`src/rtl/sys_skew_feeder.sv`:
```
// Operand feeder for the systolic MAC array edge: lane i of each accepted vector is
// presented i cycles after lane 0, and the skew pipeline is flushed with zeros before done.
module sys_skew_feeder #(
    parameter int Data_Width = 8,
    parameter int N          = 4,
    parameter int K_Width    = 8
) (
    input  logic                    clk,
    input  logic                    rst,
    input  logic                    start,
    input  logic [K_Width-1:0]      len,
    input  logic                    in_valid,
    output logic                    in_ready,
    input  logic [N*Data_Width-1:0] in_data,
    input  logic                    stall,
    output logic [N*Data_Width-1:0] out_data,
    output logic [N-1:0]            out_lane_valid,
    output logic                    busy,
    output logic                    done,
    output logic [1:0]              dbg_state
);

    localparam int DCW = $clog2(N);
    localparam logic [K_Width-1:0] K_ONE      = K_Width'(1);
    localparam logic [DCW-1:0]     D_ONE      = DCW'(1);
    localparam logic [DCW-1:0]     DRAIN_LAST = DCW'(N - 2);

    typedef enum logic [1:0] {
        IDLE  = 2'd0,
        FEED  = 2'd1,
        DRAIN = 2'd2,
        DONE  = 2'd3
    } state_t;

    state_t                  state;
    logic [K_Width-1:0]      beat_cnt;
    logic [K_Width-1:0]      len_q;
    logic [DCW-1:0]          drain_cnt;
    logic                    advance;
    logic                    accept;
    logic [N*Data_Width-1:0] head_data;

    // Handshake: a beat transfers on a cycle where in_valid and in_ready are both high;
    // in_ready depends only on state and stall, never on in_valid.
    assign advance   = !stall;
    assign in_ready  = (state == FEED) && !stall;
    assign accept    = in_valid && in_ready;
    assign head_data = accept ? in_data : '0;
    assign busy      = (state != IDLE);
    assign dbg_state = state;

    always_ff @(posedge clk) begin
        if (rst) begin
            state     <= IDLE;
            beat_cnt  <= '0;
            len_q     <= '0;
            drain_cnt <= '0;
            done      <= 1'b0;
        end else if (advance) begin
            case (state)
                IDLE: begin
                    if (start && len != '0) begin
                        state    <= FEED;
                        len_q    <= len;
                        beat_cnt <= '0;
                    end
                end
                FEED: begin
                    if (accept) begin
                        beat_cnt <= beat_cnt + K_ONE;
                        if (beat_cnt == len_q - K_ONE) begin
                            state     <= DRAIN;
                            drain_cnt <= '0;
                        end
                    end
                end
                DRAIN: begin
                    // N-1 flush cycles push the last element out of the longest lane
                    if (drain_cnt == DRAIN_LAST) begin
                        state <= DONE;
                        done  <= 1'b1;
                    end else begin
                        drain_cnt <= drain_cnt + D_ONE;
                    end
                end
                DONE: begin
                    state <= IDLE;
                    done  <= 1'b0;
                end
                default: begin
                    state <= IDLE;
                    done  <= 1'b0;
                end
            endcase
        end
    end

    for (genvar i = 0; i < N; i++) begin : g_lane
        // dline[0] is loaded from the head; dline[i] drives the array edge
        logic [Data_Width-1:0] dline [0:i];
        logic [i:0]            vline;

        always_ff @(posedge clk) begin
            if (rst) begin
                for (int j = 0; j <= i; j++) begin
                    dline[j] <= '0;
                end
                vline <= '0;
            end else if (advance) begin
                dline[0] <= head_data[i*Data_Width +: Data_Width];
                vline[0] <= accept;
                for (int j = 1; j <= i; j++) begin
                    dline[j] <= dline[j-1];
                    vline[j] <= vline[j-1];
                end
            end
        end

        assign out_data[i*Data_Width +: Data_Width] = dline[i];
        assign out_lane_valid[i]                    = vline[i];
    end

endmodule

```
`config.mk`:
```
export PLATFORM = ihp-sg13g2
export DESIGN_NAME = sys_skew_feeder
export DESIGN_NICKNAME = d
export VERILOG_FILES = /design/src/rtl/sys_skew_feeder.sv
export SDC_FILE = /design/constraint.sdc
export NUM_CORES = 1
export LEC_CHECK = 0
export ABC_CLOCK_PERIOD_IN_PS = 1250
export BUFFER_PORTS_ARGS = -buffer_cell sg13g2_buf_4
export CAP_MARGIN = 0
export CORE_MARGIN = 20
export CORE_UTILIZATION = 45
export CTS_CLUSTER_SIZE = 5
export DETAILED_ROUTE_END_ITERATION = 8
export MAX_ROUTING_LAYER = Metal4
export PLACE_DENSITY = 0.73
export RECOVER_POWER = 100
export SLEW_MARGIN = 20
export SYNTH_ARGS = -nofsm -noshare
export SYNTH_HDL_FRONTEND = slang
export SYNTH_SLANG_ARGS = --single-unit
```
`constraint.sdc`:
```
create_clock -name clk -period 1.25 [get_ports clk]
set_input_delay 0.125 -clock clk [delete_from_list [all_inputs] [get_ports clk]]
set_output_delay 0.125 -clock clk [all_outputs]
set_load 0.005 [all_outputs]
```
Yosys cells after proc, flatten, opt, wreduce, memory -nomap -nowiden. Memory sizes are Yosys's and may differ from the RTL's. Index checks and enable logic that the tools add are counted.

Bitwise operators: 10. Equal/unequal tests: 10. $add $sub $neg: 3. Mux-type cells: 31. Reduce and logical (&&, ||, !) cells: 16.

Operators by type and width (number): two-way mux 8 bit (12); two-way mux 32 bit (1); one-hot mux 8 bit (2 select lines) (1); two-way mux 2 bit (7); AND reduction 5 bit (2); bitwise OR 1 bit (9); adder 8 x 1 -> 8 bit (second input constant) (1); == test 8 bit (1); != test 2 bit (second input constant) (4); one-hot mux 2 bit (4 select lines) (1); nonzero test 2 bit (4); nonzero test 8 bit (1); OR reduction 8 bit (1); subtractor 8 x 1 -> 8 bit (second input constant) (1); two-way mux 1 bit (7); == test 2 bit (second input constant) (3); AND reduction 3 bit (2); one-hot mux 2 bit (2 select lines) (1); AND reduction 4 bit (1); logical AND 1 bit (3); adder 2 x 1 -> 2 bit (second input constant) (1); == test 2 x 1 -> 1 bit (second input constant) (1); logical NOT 2 bit (1); != test 2 x 1 -> 1 bit (second input constant) (1); other kinds (3) (3).

Output and inout port bits: 41. Bits in registers: 31. Bits of input ports: 45. RAM bits: 80. Word-level logic and storage cells: 83. Memories: 4.

Memories: g_lane[3].dline (depth 4, width 8, read ports 4, clocked after Yosys merged registers in 0, wr ports 4, line 100) `logic [Data_Width-1:0] dline [0:i];`; g_lane[2].dline (depth 3, width 8, read ports 3, clocked after Yosys merged registers in 0, wr ports 3, line 100); g_lane[1].dline (depth 2, width 8, read ports 2, clocked after Yosys merged registers in 0, wr ports 2, line 100); g_lane[0].dline (depth 1, width 8, read ports 1, clocked after Yosys merged registers in 0, wr ports 1, line 100).

Logic depth before layout (Yosys ltp). Gate-level depths: netlist (run 1).

Depth after elaboration: 5. Depth in mapped cells: 7. Depth with buffers taken out: 6.

Worst setup path before layout (run 1). Ideal clock, no wire load.

Path type: register -> register. Start: register state[1] (netlist: dbg_state[1]). End: register beat_cnt[7]. Setup time: 0.123 ns. Setup slack: 0.166 ns. Clock period less this slack: 1.084 ns. Buffers on the path: 0. Cell stages (with the launch flop): 7. Arrival: 0.961 ns. Path through: dfrbpq_1 > nor2_1 > inv_1 > a21oi_2 > nand4_1 > or4_1 > a21oi_2.

Cells in the longest elaborated chain, start to end: 5. Elaborated cells on any way between the ends: 9.

RTL lines: from (decl) (line 35) `state_t state;`; from (signal assigned) (line 54) `state <= IDLE;`; from (signal assigned) (line 63) `state <= FEED;`; from (signal assigned) (line 72) `state <= DRAIN;`; == test 2 x 1 -> 1 bit (line 46, 60); logical AND 1 bit (line 46) `assign in_ready = (state == FEED) && !stall;`; logical AND 1 bit (line 47) `assign accept = in_valid && in_ready;`; != test 2 bit (no source line); AND reduction 4 bit (no source line); to (signal assigned) (line 70) `beat_cnt <= beat_cnt + K_ONE;`; to (decl) (line 36) `logic [K_Width-1:0] beat_cnt;`.

Parallel ways exist; a longest one is shown, timed or not. A chain may end at the register's enable or synchronous reset.

Final worst setup path (run 1).
Start: input len[6]. End: register beat_cnt[7].

Cells in the longest elaborated chain, start to end: 4.

RTL lines: from (decl) (line 11) `input logic [K_Width-1:0] len,`; nonzero test 8 bit (line 62) `if (start && len != '0) begin`; logical AND 1 bit (line 62); != test 2 bit (no source line); AND reduction 4 bit (no source line).

Every way passes these cells.

==> reports/results.ini, run 1 <==
[floorplanning]
io-pin-count=86
initial_utilization_pct=47.3
taps=0
die_h_um=179
core_area_um2=18300
fp-row-count=35
die_area_um2=31900
die_x_um=179

[yosys]
synth_cell_types=31
synth_top_area_share_pct=59.5
synth_cells=518
yosysTopAreaCell=dfrbpq_1
synth_seq_cells=105
yosysSeqAreaShare_pct=59.5
synth_area_leaders=dfrbpq_1, nand2_1, a21oi_1
yosysWarnings=1
synth_area_um2=8650
avgSynthCellArea_um2=16.7

[global_route]
grt_use_total_pct=9.62
grt_max_degree=17
grt_pass1_wl_um=25500
grt_overflow_total=0
antenna_found_initial=0
grt_pass1_vias=4089

[cells_and_area]
fillers=910
stdcell_area_um2=11700
layout.nets=811
final_cells=771
drive_gt1_share_pct=9.60
multi_input_area_um2=2890
area_growth_pct=35.6
fin_util_pct=64.1
final_common_cell=nand2_1
final_cell_mix=nand2_1, dfrbpq_1, tiehi, a21oi_1, inv_1
antenna_cells=0
ff_latch_area_um2=5140

[sta]
worst-slew-pin-transition_ns=0.201
slew_headroom_pct=92.0
clock-skew-final_ns=0.00357
max_freq_mhz=820
finalHoldViolCount=0
setup_violations=0
fin_crit_sh_pct=97.5
setup_slack_ns=0.0306
whs_ns=0.0746
fin_crit_ns=1.22
slew_violations=0
setup_tns_ns=0
drv_fanout=1

[worst_setup_path]
cp.required_ns=1.46
worstPathMaxFanout=6
cp-start-kind=input pin
crit_path_end_kind=register
path_class=input pin to register
critPathArrivalTime_ns=1.43

[clock_tree]
clock-root-buffer=buf_4
clock_path_buffers=2
htree_levels=4
clkSinkCount=105
cts_buffers=17
clk_latency_ns=0.34
clkTransAtPathRegs_ns=0.04
cts_tree=done

[power_and_ir_drop]
p_total_mw=6.93
power.density_nw_per_um2=591
p_leak_nw=476
vdd_drop_max_mv=15.2

[drt]
drt-initial-drc-count=163
drt-pass1-iter-count=4
antenna_left=0
wl_um=16000
via_per_inst=5.12
drc=0
dr_wl_metal4_um=388
routedWlPerCell_um=20.7
route.metal3.wl_um=6340
num_vias=3951
wl_metal2_um=9260

[status]
outcome=complete, but fails checks
violations=max-fanout violations

[flow_run]
maxCapViolCount=0

[placement]
dp_slack_ns=0.0489
place.gp.congestion=0.651
dp.final_hpwl_um=12500
io_buffers=85
placed_cells=703
placed_area_um2=10600

[min_path]
min_path_type=input pin to register

## cell families after synthesis
| group | Yosys count | share of synthesized area, % |
|---|---|---|
| xor+xnor | 8 | 1.34 |
| other cells | 1 | 0.0839 |
| simple gates | 188 | 17.6 |
| compound gates | 120 | 13.6 |
| flops | 105 | 59.5 |
| mux | 4 | 0.839 |
| buf+inv | 92 | 7.03 |
## registers in the layout, indices dropped and copies added, names as in the netlist
name and count:
g_lane.vline 4, drain_cnt 2, done 1, len_q 8, g_lane.dline 80, beat_cnt 8
dbg_state 2
## critical path, cell delays in order
cell,delay (ns)
dlygate4sd3_1,0.36
buf_4,0.10
or4_1,0.08
o21ai_1,0.10
a21oi_2,0.15
nand4_1,0.23
or4_1,0.21
a21oi_1,0.07
## per-layer routing
| metal | up-vias | track usage (%) | share of wire, % |
|---|---|---|---|
| Metal1 | 2169 | - | - |
| Metal2 | 1722 | 18.8 | 58 |
| Metal3 | 60 | 9.96 | 40 |
| Metal4 | 0 | 0 | 2.4 |
| Metal5 | - | - | 0 |
## final cells by class
cell class	instances	share of cell area, %
timing repair buffer	171	19.2
tie	105	6.50
clock buffer	17	3.34
sequential	105	43.9
inverter	46	2.13
multi-input combinational	320	24.7
clock inverter	7	0.325
## repair_timing
action / CTS / global route
setup buffers: 0 / 2
hold endpoints to repair: 42 / 0
hold buffers: 42 / 0
gates resized for setup: 0 / 6
endpoints found under the setup margin: 0 / 21
## power breakdown
| group | total, mW | internal (mW) | switching (mW) |
|---|---|---|---|
| Sequential | 4.66 | 4.63 | 0.0342 |
| Clock | 1.77 | 0.983 | 0.786 |
| Combinational | 0.498 | 0.258 | 0.240 |
## synthesized netlist by cell type
| library cell | n |
|---|---|
| nand3b_1 | 2 |
| nor2_1 | 13 |
| nand2_1 | 125 |
| a21o_1 | 2 |
| nor3_1 | 4 |
| a221oi_1 | 1 |
| buf_1 | 36 |
| nor4_2 | 1 |
| a21oi_1 | 67 |
| tiehi | 1 |
| and3_1 | 4 |
| xnor2_1 | 2 |
| or2_1 | 1 |
| dfrbpq_1 | 105 |
| nor3_2 | 1 |
| xor2_1 | 6 |
| or4_1 | 3 |
| a22oi_1 | 36 |
| mux2_1 | 4 |
| nand3_1 | 4 |
| nand4_1 | 4 |
| a21oi_2 | 2 |
| and2_1 | 5 |
| o21ai_1 | 12 |
| buf_2 | 9 |
| buf_4 | 1 |
| nand2b_1 | 12 |
| or3_1 | 1 |
| nor2b_1 | 7 |
| inv_1 | 46 |
| nor4_1 | 1 |
## final timing paths
check                                               to  slack [ns]                                 start  cells after the start
hold reg to reg   g_lane[1].dline[0][13]$_SDFFCE_PN0P_        0.29  g_lane[1].dline[0][13]$_SDFFCE_PN0P_                      2
hold / removal                beat_cnt[0]$_SDFFE_PP0P_        0.07                              in_valid                      5
setup reg to reg              beat_cnt[7]$_SDFFE_PP0P_        0.10             dbg_state[1]$_SDFFE_PP0P_                      6
setup / recovery              beat_cnt[7]$_SDFFE_PP0P_        0.03                                len[6]                      8
Note: power is estimated with default switching activity, not from simulation.
==> run 2, diff against run 1 <==
--- a/config.mk
+++ b/config.mk
@@ -9,11 +9,12 @@
 export BUFFER_PORTS_ARGS = -buffer_cell sg13g2_buf_4
 export CAP_MARGIN = 0
 export CORE_MARGIN = 20
-export CORE_UTILIZATION = 45
+export CORE_UTILIZATION = 55
 export CTS_CLUSTER_SIZE = 5
 export DETAILED_ROUTE_END_ITERATION = 8
+export HOLD_SLACK_MARGIN = 0.06
 export MAX_ROUTING_LAYER = Metal4
-export PLACE_DENSITY = 0.73
+export PLACE_DENSITY = 0.86
 export RECOVER_POWER = 100
 export SLEW_MARGIN = 20
 export SYNTH_ARGS = -nofsm -noshare
==> run 2 against run 1 <==
- utilization increased by 14 points
- the flow still finishes with violations (max-fanout violations)
- highest routed layer unchanged
- critical path type is now register to register
- sequential share of layout area fell by 0.40 points
- critical endpoint unchanged
- count of clock-buffer cells in the layout unchanged
==> reports/results.ini, run 2 (synthesis gave the netlist of run 1 again) <==
[status]
outcome=complete, but fails checks
violations=max-fanout violations

[sta]
setup_tns_ns=0  ; unchanged
whs_ns=0.0933  ; +0.0187 ns
fin_crit_sh_pct=91.1  ; -6.4 points
setup_violations=0  ; unchanged
rsz0062_at_grt=false
finalHoldViolCount=0  ; unchanged
drv_fanout=1  ; unchanged
worst-slew-pin-transition_ns=0.242  ; +0.0412 ns
clock-skew-final_ns=0.00435  ; +0.000777 ns
fin_crit_ns=1.14  ; -0.0803 ns
slew_headroom_pct=90.3  ; -1.6 points
max_freq_mhz=878  ; +7.1%
slew_violations=0  ; unchanged

[power_and_ir_drop]
swShare_pct=15.6  ; +0.28 points
p_comb_share_pct=7.5  ; +0.3 points
seqPwrFrac_pct=66.9  ; -0.4 points
p_sw_mw=1.09  ; +2.4%
pwr-share-clk_pct=25.5  ; about the same
intPower_mw=5.88  ; +0.21%
p_total_mw=6.97  ; +0.54%
p_leak_nw=290  ; -39%
vdd_drop_max_mv=16.7  ; +9.8%
power.density_nw_per_um2=589  ; -0.39%

[global_route]
grt_pass1_wl_um=27700  ; +8.5%
grt_max_degree=17  ; unchanged
grt_use_total_pct=12.4  ; +2.8 points
grt_overflow_total=0  ; unchanged
antenna_found_initial=0  ; unchanged
grt_pass1_vias=4194  ; +2.6%

[worst_setup_path]
reg2reg_slack_ns=0.11  ; about the same
cp-startpoint=dbg_state[1]$_SDFFE_PP0P_
crit_path_end_kind=register
crit_end=beat_cnt[7]$_SDFFE_PP0P_
worstPathMaxFanout=6  ; unchanged
reg2reg_depth=7  ; +1
path_class=register to register
timing.rr.end=beat_cnt[7]$_SDFFE_PP0P_
cp-start-kind=register
reg2reg_from=dbg_state[1]$_SDFFE_PP0P_
cp.required_ns=1.46  ; about the same
critPathArrivalTime_ns=1.35  ; -0.08 ns

[cells_and_area]
antenna_cells=0  ; unchanged
stdcell_area_um2=11800  ; +0.93%
top_register=g_lane.dline
fillers=571  ; -37%
largest_reg_flops=80  ; unchanged
final_common_cell=nand2_1
largestRegisters=g_lane.dline: 80 flops, beat_cnt: 8 flops, len_q: 8 flops
final_cell_mix=nand2_1, dfrbpq_1, tiehi, a21oi_1, inv_1
drive_gt1_share_pct=9.36  ; -0.24 points
fin_util_pct=78.4  ; +14 points
area_growth_pct=36.8
layout.nets=820  ; +1.1%

[clock_tree]
cts_tree=done
clock_path_buffers=2  ; unchanged
htree_levels=4  ; unchanged
cts_buffers=17  ; unchanged
clkTransAtPathRegs_ns=0.04  ; about the same
clk_latency_ns=0.34  ; about the same
clock-root-buffer=buf_4
clkSinkCount=105  ; unchanged

[floorplanning]
die_area_um2=27400  ; -14%
io-pin-count=86  ; unchanged
initial_utilization_pct=57.3  ; +10 points
taps=0  ; unchanged
die_x_um=165  ; -7.4%
core_area_um2=15100  ; -17%
die_h_um=165  ; -7.4%
fp-row-count=32  ; -8.6%

[drt]
drt-pass1-iter-count=4  ; unchanged
wl_um=17700  ; +10%
wl_metal2_um=10700  ; +16%
drt-initial-drc-count=261  ; +60%
num_vias=4214  ; +6.7%
dr_wl_metal4_um=471  ; +21%
antenna_left=0  ; unchanged
routedWlPerCell_um=22.6  ; +9.2%
drc=0  ; unchanged
route.metal3.wl_um=6470  ; +2.1%
highest_layer=Metal4
via_per_inst=5.40  ; +5.4%

[min_path]
hold_start=stall
min_path_type=input pin to register

[placement]
dp.final_hpwl_um=12800  ; +2.5%
place.gp.congestion=0.632  ; -2.9%
io_buffers=85  ; unchanged
placed_area_um2=10700  ; +0.94%

[flow_run]
maxCapViolCount=0  ; unchanged

==> run 2: cell count changes in the layout (fill, tap and decap cells not counted) <==
cell	delta
or2_2	-1
nor4_1	-1
buf_2	-4
or2_1	+1
buf_1	+11
dlygate4sd2_1	-1
buf_8	+3
nor4_2	+1
==> run 2: cell type report <==
cell class | instances | area (um2) | area share, %
flip-flops and latches | 105 | 5140 | 43.5
multi-input cells | 320 | 2900 | 24.5
repair buffers | 180 | 2350 | 19.8
tie cells | 105 | 762 | 6.44
clock buffers | 17 | 392 | 3.31
inverters | 46 | 250 | 2.12
clock inverters | 7 | 38.1 | 0.322
==> run 2: metal layers <==
| layer | GRT usage (%) | vias to the layer above |
|---|---|---|
| Metal1 | - | 2191 |
| Metal2 | 25.7 | 1904 |
| Metal3 | 11.7 | 119 |
| Metal4 | 0 | 0 |
| Metal5 | - | - |
==> run 2: timing repair <==
action | 4_1_cts | 5_1_grt
setup buffers | 0 | 2
endpoints found under the hold margin | 46 | 0
gates resized for setup | 0 | 2
setup endpoints to repair | 0 | 11
hold buffers | 42 | 0
==> run 2: power groups by stage <==
stage               combinational [mW]  sequential, mW  clock (mW)
CTS                              0.511            4.66        1.82
detailed placement               0.425            4.72           0
floorplan                        0.238            4.70           0
global placement                 0.410            4.71           0
global route                     0.572            4.66        1.93
finish                           0.526            4.66        1.78
==> run 2: critical path, cell delays in order, from the launching register on <==
cell and delay [ns]:
dfrbpq_1 0.18, nor2_1 0.11, inv_1 0.10, a21oi_2 0.13, nand4_1 0.12, buf_1 0.13, or4_1 0.19, a21oi_2 0.07
==> run 2: how the worst min path moves through the flow <==
stage,depth (start not counted),slack [ns],end
3_5_place_dp,2,0.29,g_lane[2].dline[0][9]$_SDFFCE_PN0P_
3_3_place_gp,2,0.28,g_lane[3].dline[2][6]$_SDFFCE_PN0P_
5_1_grt,3,0.09,done$_SDFFE_PP0P_
6_report,3,0.09,done$_SDFFE_PP0P_
4_1_cts,3,0.08,done$_SDFFE_PP0P_
2_1_floorplan,2,0.23,len_q[0]$_SDFFE_PP0P_
==> run 2: per-stage QoR <==
stage | setup slack (ns) | instances
2_1_floorplan | 0.166 | 622
4_1_cts | 0.0539 | 778
3_5_place_dp | -0.000734 | 712
3_3_place_gp | 0.0663 | 712
6_report | 0.111 | 780
5_1_grt | 0.0000306 | 780
==> run 3, diff against run 2 <==
--- a/config.mk
+++ b/config.mk
@@ -9,14 +9,14 @@
 export BUFFER_PORTS_ARGS = -buffer_cell sg13g2_buf_4
 export CAP_MARGIN = 0
 export CORE_MARGIN = 20
-export CORE_UTILIZATION = 55
+export CORE_UTILIZATION = 45
 export CTS_CLUSTER_SIZE = 5
 export DETAILED_ROUTE_END_ITERATION = 8
 export HOLD_SLACK_MARGIN = 0.06
 export MAX_ROUTING_LAYER = Metal4
-export PLACE_DENSITY = 0.86
+export PLACE_DENSITY = 0.73
 export RECOVER_POWER = 100
-export SLEW_MARGIN = 20
+export SLEW_MARGIN = 15
 export SYNTH_ARGS = -nofsm -noshare
 export SYNTH_HDL_FRONTEND = slang
 export SYNTH_SLANG_ARGS = --single-unit
==> run 3 against run 2 <==
- the flow still finishes with violations (max-fanout violations)
- critical path depth grew 1
- clock power is essentially flat
- first-iteration DRC count shrank 37%
- flip-flop and latch count is the same
- largest power group unchanged
- wire length shrank 9.4%
- sequential power is essentially flat
- maximum frequency shrank 6.4%
==> reports/results.ini, run 3 (synthesis gave the netlist of run 1 again) <==
[power_and_ir_drop]
p_leak_nw=476  ; +64%
vdd_drop_max_mv=15.2  ; -8.9%
power.density_nw_per_um2=590  ; +0.29%

[global_route]
grt_use_total_pct=9.62  ; -2.8 points
grt_max_degree=17  ; unchanged
grt_pass1_vias=4094  ; -2.4%
grt_overflow_total=0  ; unchanged
grt_pass1_wl_um=25500  ; -7.9%
antenna_found_initial=0  ; unchanged

[placement]
placed_cells=703  ; -1.3%
dp.final_hpwl_um=12500  ; -2.4%
dp_slack_ns=0.0489  ; +0.0496 ns
io_buffers=85  ; unchanged
place.gp.congestion=0.651  ; +3.0%

[clock_tree]
cts_buffers=17  ; unchanged
clkSinkCount=105  ; unchanged
clock_path_buffers=2  ; unchanged
htree_levels=4  ; unchanged
clock-root-buffer=buf_4
clkTransAtPathRegs_ns=0.04  ; about the same
cts_tree=done
clk_latency_ns=0.34  ; about the same

[sta]
fin_crit_ns=1.22  ; +0.0778 ns
setup_violations=0  ; unchanged
slew_violations=0  ; unchanged
setup_slack_ns=0.0332  ; -0.0778 ns
worst-slew-pin-transition_ns=0.198  ; -0.0437 ns
max_freq_mhz=822  ; -6.4%
drv_fanout=1  ; unchanged
slew_headroom_pct=92.1  ; +1.7 points
fin_crit_sh_pct=97.3  ; +6.2 points
finalHoldViolCount=0  ; unchanged
clock-skew-final_ns=0.00358  ; -0.000776 ns

[drt]
antenna_left=0  ; unchanged
via_per_inst=5.12  ; -5.3%
drc=0  ; unchanged
drt-initial-drc-count=164  ; -37%
wl_metal2_um=9270  ; -14%
num_vias=3951  ; -6.2%
routedWlPerCell_um=20.7  ; -8.5%
dr_wl_metal4_um=386  ; -18%
wl_um=16000  ; -9.4%
drt-pass1-iter-count=4  ; unchanged
route.metal3.wl_um=6340  ; -2.0%

[floorplanning]
initial_utilization_pct=47.3  ; -10 points
core_area_um2=18300  ; +21%
die_area_um2=31900  ; +17%
io-pin-count=86  ; unchanged
die_x_um=179  ; +8.0%
taps=0  ; unchanged
fp-row-count=35  ; +9.4%
die_h_um=179  ; +8.0%

[worst_setup_path]
cp.required_ns=1.46  ; about the same
critPathArrivalTime_ns=1.43  ; +0.08 ns
cp-startpoint=len[6]
critical-path-slowest-cell=dlygate4sd3_1
cpMostUsedCell=or4_1
cp-start-kind=input pin
reg2reg_from=dbg_state[1]$_SDFFE_PP0P_
worstPathMaxFanout=6  ; unchanged
crit_chain=dlygate4sd3_1, buf_4, or4_1, o21ai_1, a21oi_2, nand4_1, or4_1, a21oi_1
crit_path_end_kind=register
max_stage_delay_ns=0.36  ; +0.17 ns
path_class=input pin to register

[min_path]
hold_start=stall
min_path_type=input pin to register

[cells_and_area]
top_register=g_lane.dline
final_common_cell=nand2_1
largestRegisters=g_lane.dline: 80 flops, beat_cnt: 8 flops, len_q: 8 flops
fin_util_pct=64.2  ; -14 points
antenna_cells=0  ; unchanged
final_cells=772  ; -1.0%
drive_gt1_share_pct=9.59  ; +0.23 points
area_growth_pct=35.8
final_cell_mix=nand2_1, dfrbpq_1, tiehi, a21oi_1, inv_1
largest_reg_flops=80  ; unchanged
layout.nets=812  ; -0.98%
fillers=908  ; +59%

[status]
outcome=complete, but fails checks
violations=max-fanout violations

[flow_run]
maxCapViolCount=0  ; unchanged

==> run 3: cell count changes in the layout (fill, tap and decap cells not counted), sizes merged <==
cell         delta
dlygate4sd2     +1
dlygate4sd3     +1
buf            -10
==> run 3: where the power goes <==
group	total [mW]	switching, mW	internal, mW
Sequential	4.66	0.0344	4.63
Combinational	0.500	0.241	0.260
Clock	1.77	0.786	0.983
Total	6.93	1.06	5.87
==> run 3: worst max-delay path, delay by kind of cell <==
family          cells  cell delay (ns)
simple gates        3             0.51
compound gates      3             0.32
buf+inv             2             0.46
==> run 3: area by class of cell <==
| type | count | area [um2] | area share [%] |
|---|---|---|---|
| Clock buffer | 17 | 392 | 3.34 |
| Tie cell | 105 | 762 | 6.49 |
| Sequential cell | 105 | 5140 | 43.8 |
| Timing Repair Buffer | 172 | 2260 | 19.3 |
| Inverter | 46 | 250 | 2.13 |
| Clock inverter | 7 | 38.1 | 0.324 |
| Multi-Input combinational cell | 320 | 2890 | 24.6 |
==> run 3: layer usage <==
| layer | global-route usage [%] | share of wire (%) | vias to the layer above |
|---|---|---|---|
| Metal4 | 0 | 2.4 | 0 |
| Metal1 | - | - | 2171 |
| Metal2 | 18.8 | 58 | 1719 |
| Metal3 | 9.96 | 40 | 61 |
| Metal5 | - | 0 | - |
==> run 3: worst paths after layout <==
| check | cells past startpoint | to | slack (ns) |
|---|---|---|---|
| max | 8 | beat_cnt[7]$_SDFFE_PP0P_ | 0.03 |
| min | 4 | g_lane[1].dline[0][13]$_SDFFCE_PN0P_ | 0.14 |
| max reg2reg | 6 | beat_cnt[7]$_SDFFE_PP0P_ | 0.10 |
| min reg2reg | 2 | g_lane[1].dline[0][13]$_SDFFCE_PN0P_ | 0.29 |
==> run 3: per-stage QoR <==
stage,hold slack [ns],power (mW),setup TNS (ns),cell area (um2)
after detailed placement,0.286,5.13,0,10600
after floorplan,0.231,4.94,0,9410
after global routing,0.141,7.16,-0.00396,11700
after global placement,0.285,5.12,0,10600
final,0.143,6.93,0,11700
after CTS,0.113,7.00,0,11700
==> run 3: timing repair <==
action,4_1_cts,5_1_grt
gates resized for setup,0,6
hold buffers,43,0
endpoints found under the hold margin,43,0
setup buffers,0,2
setup endpoints to repair,0,21
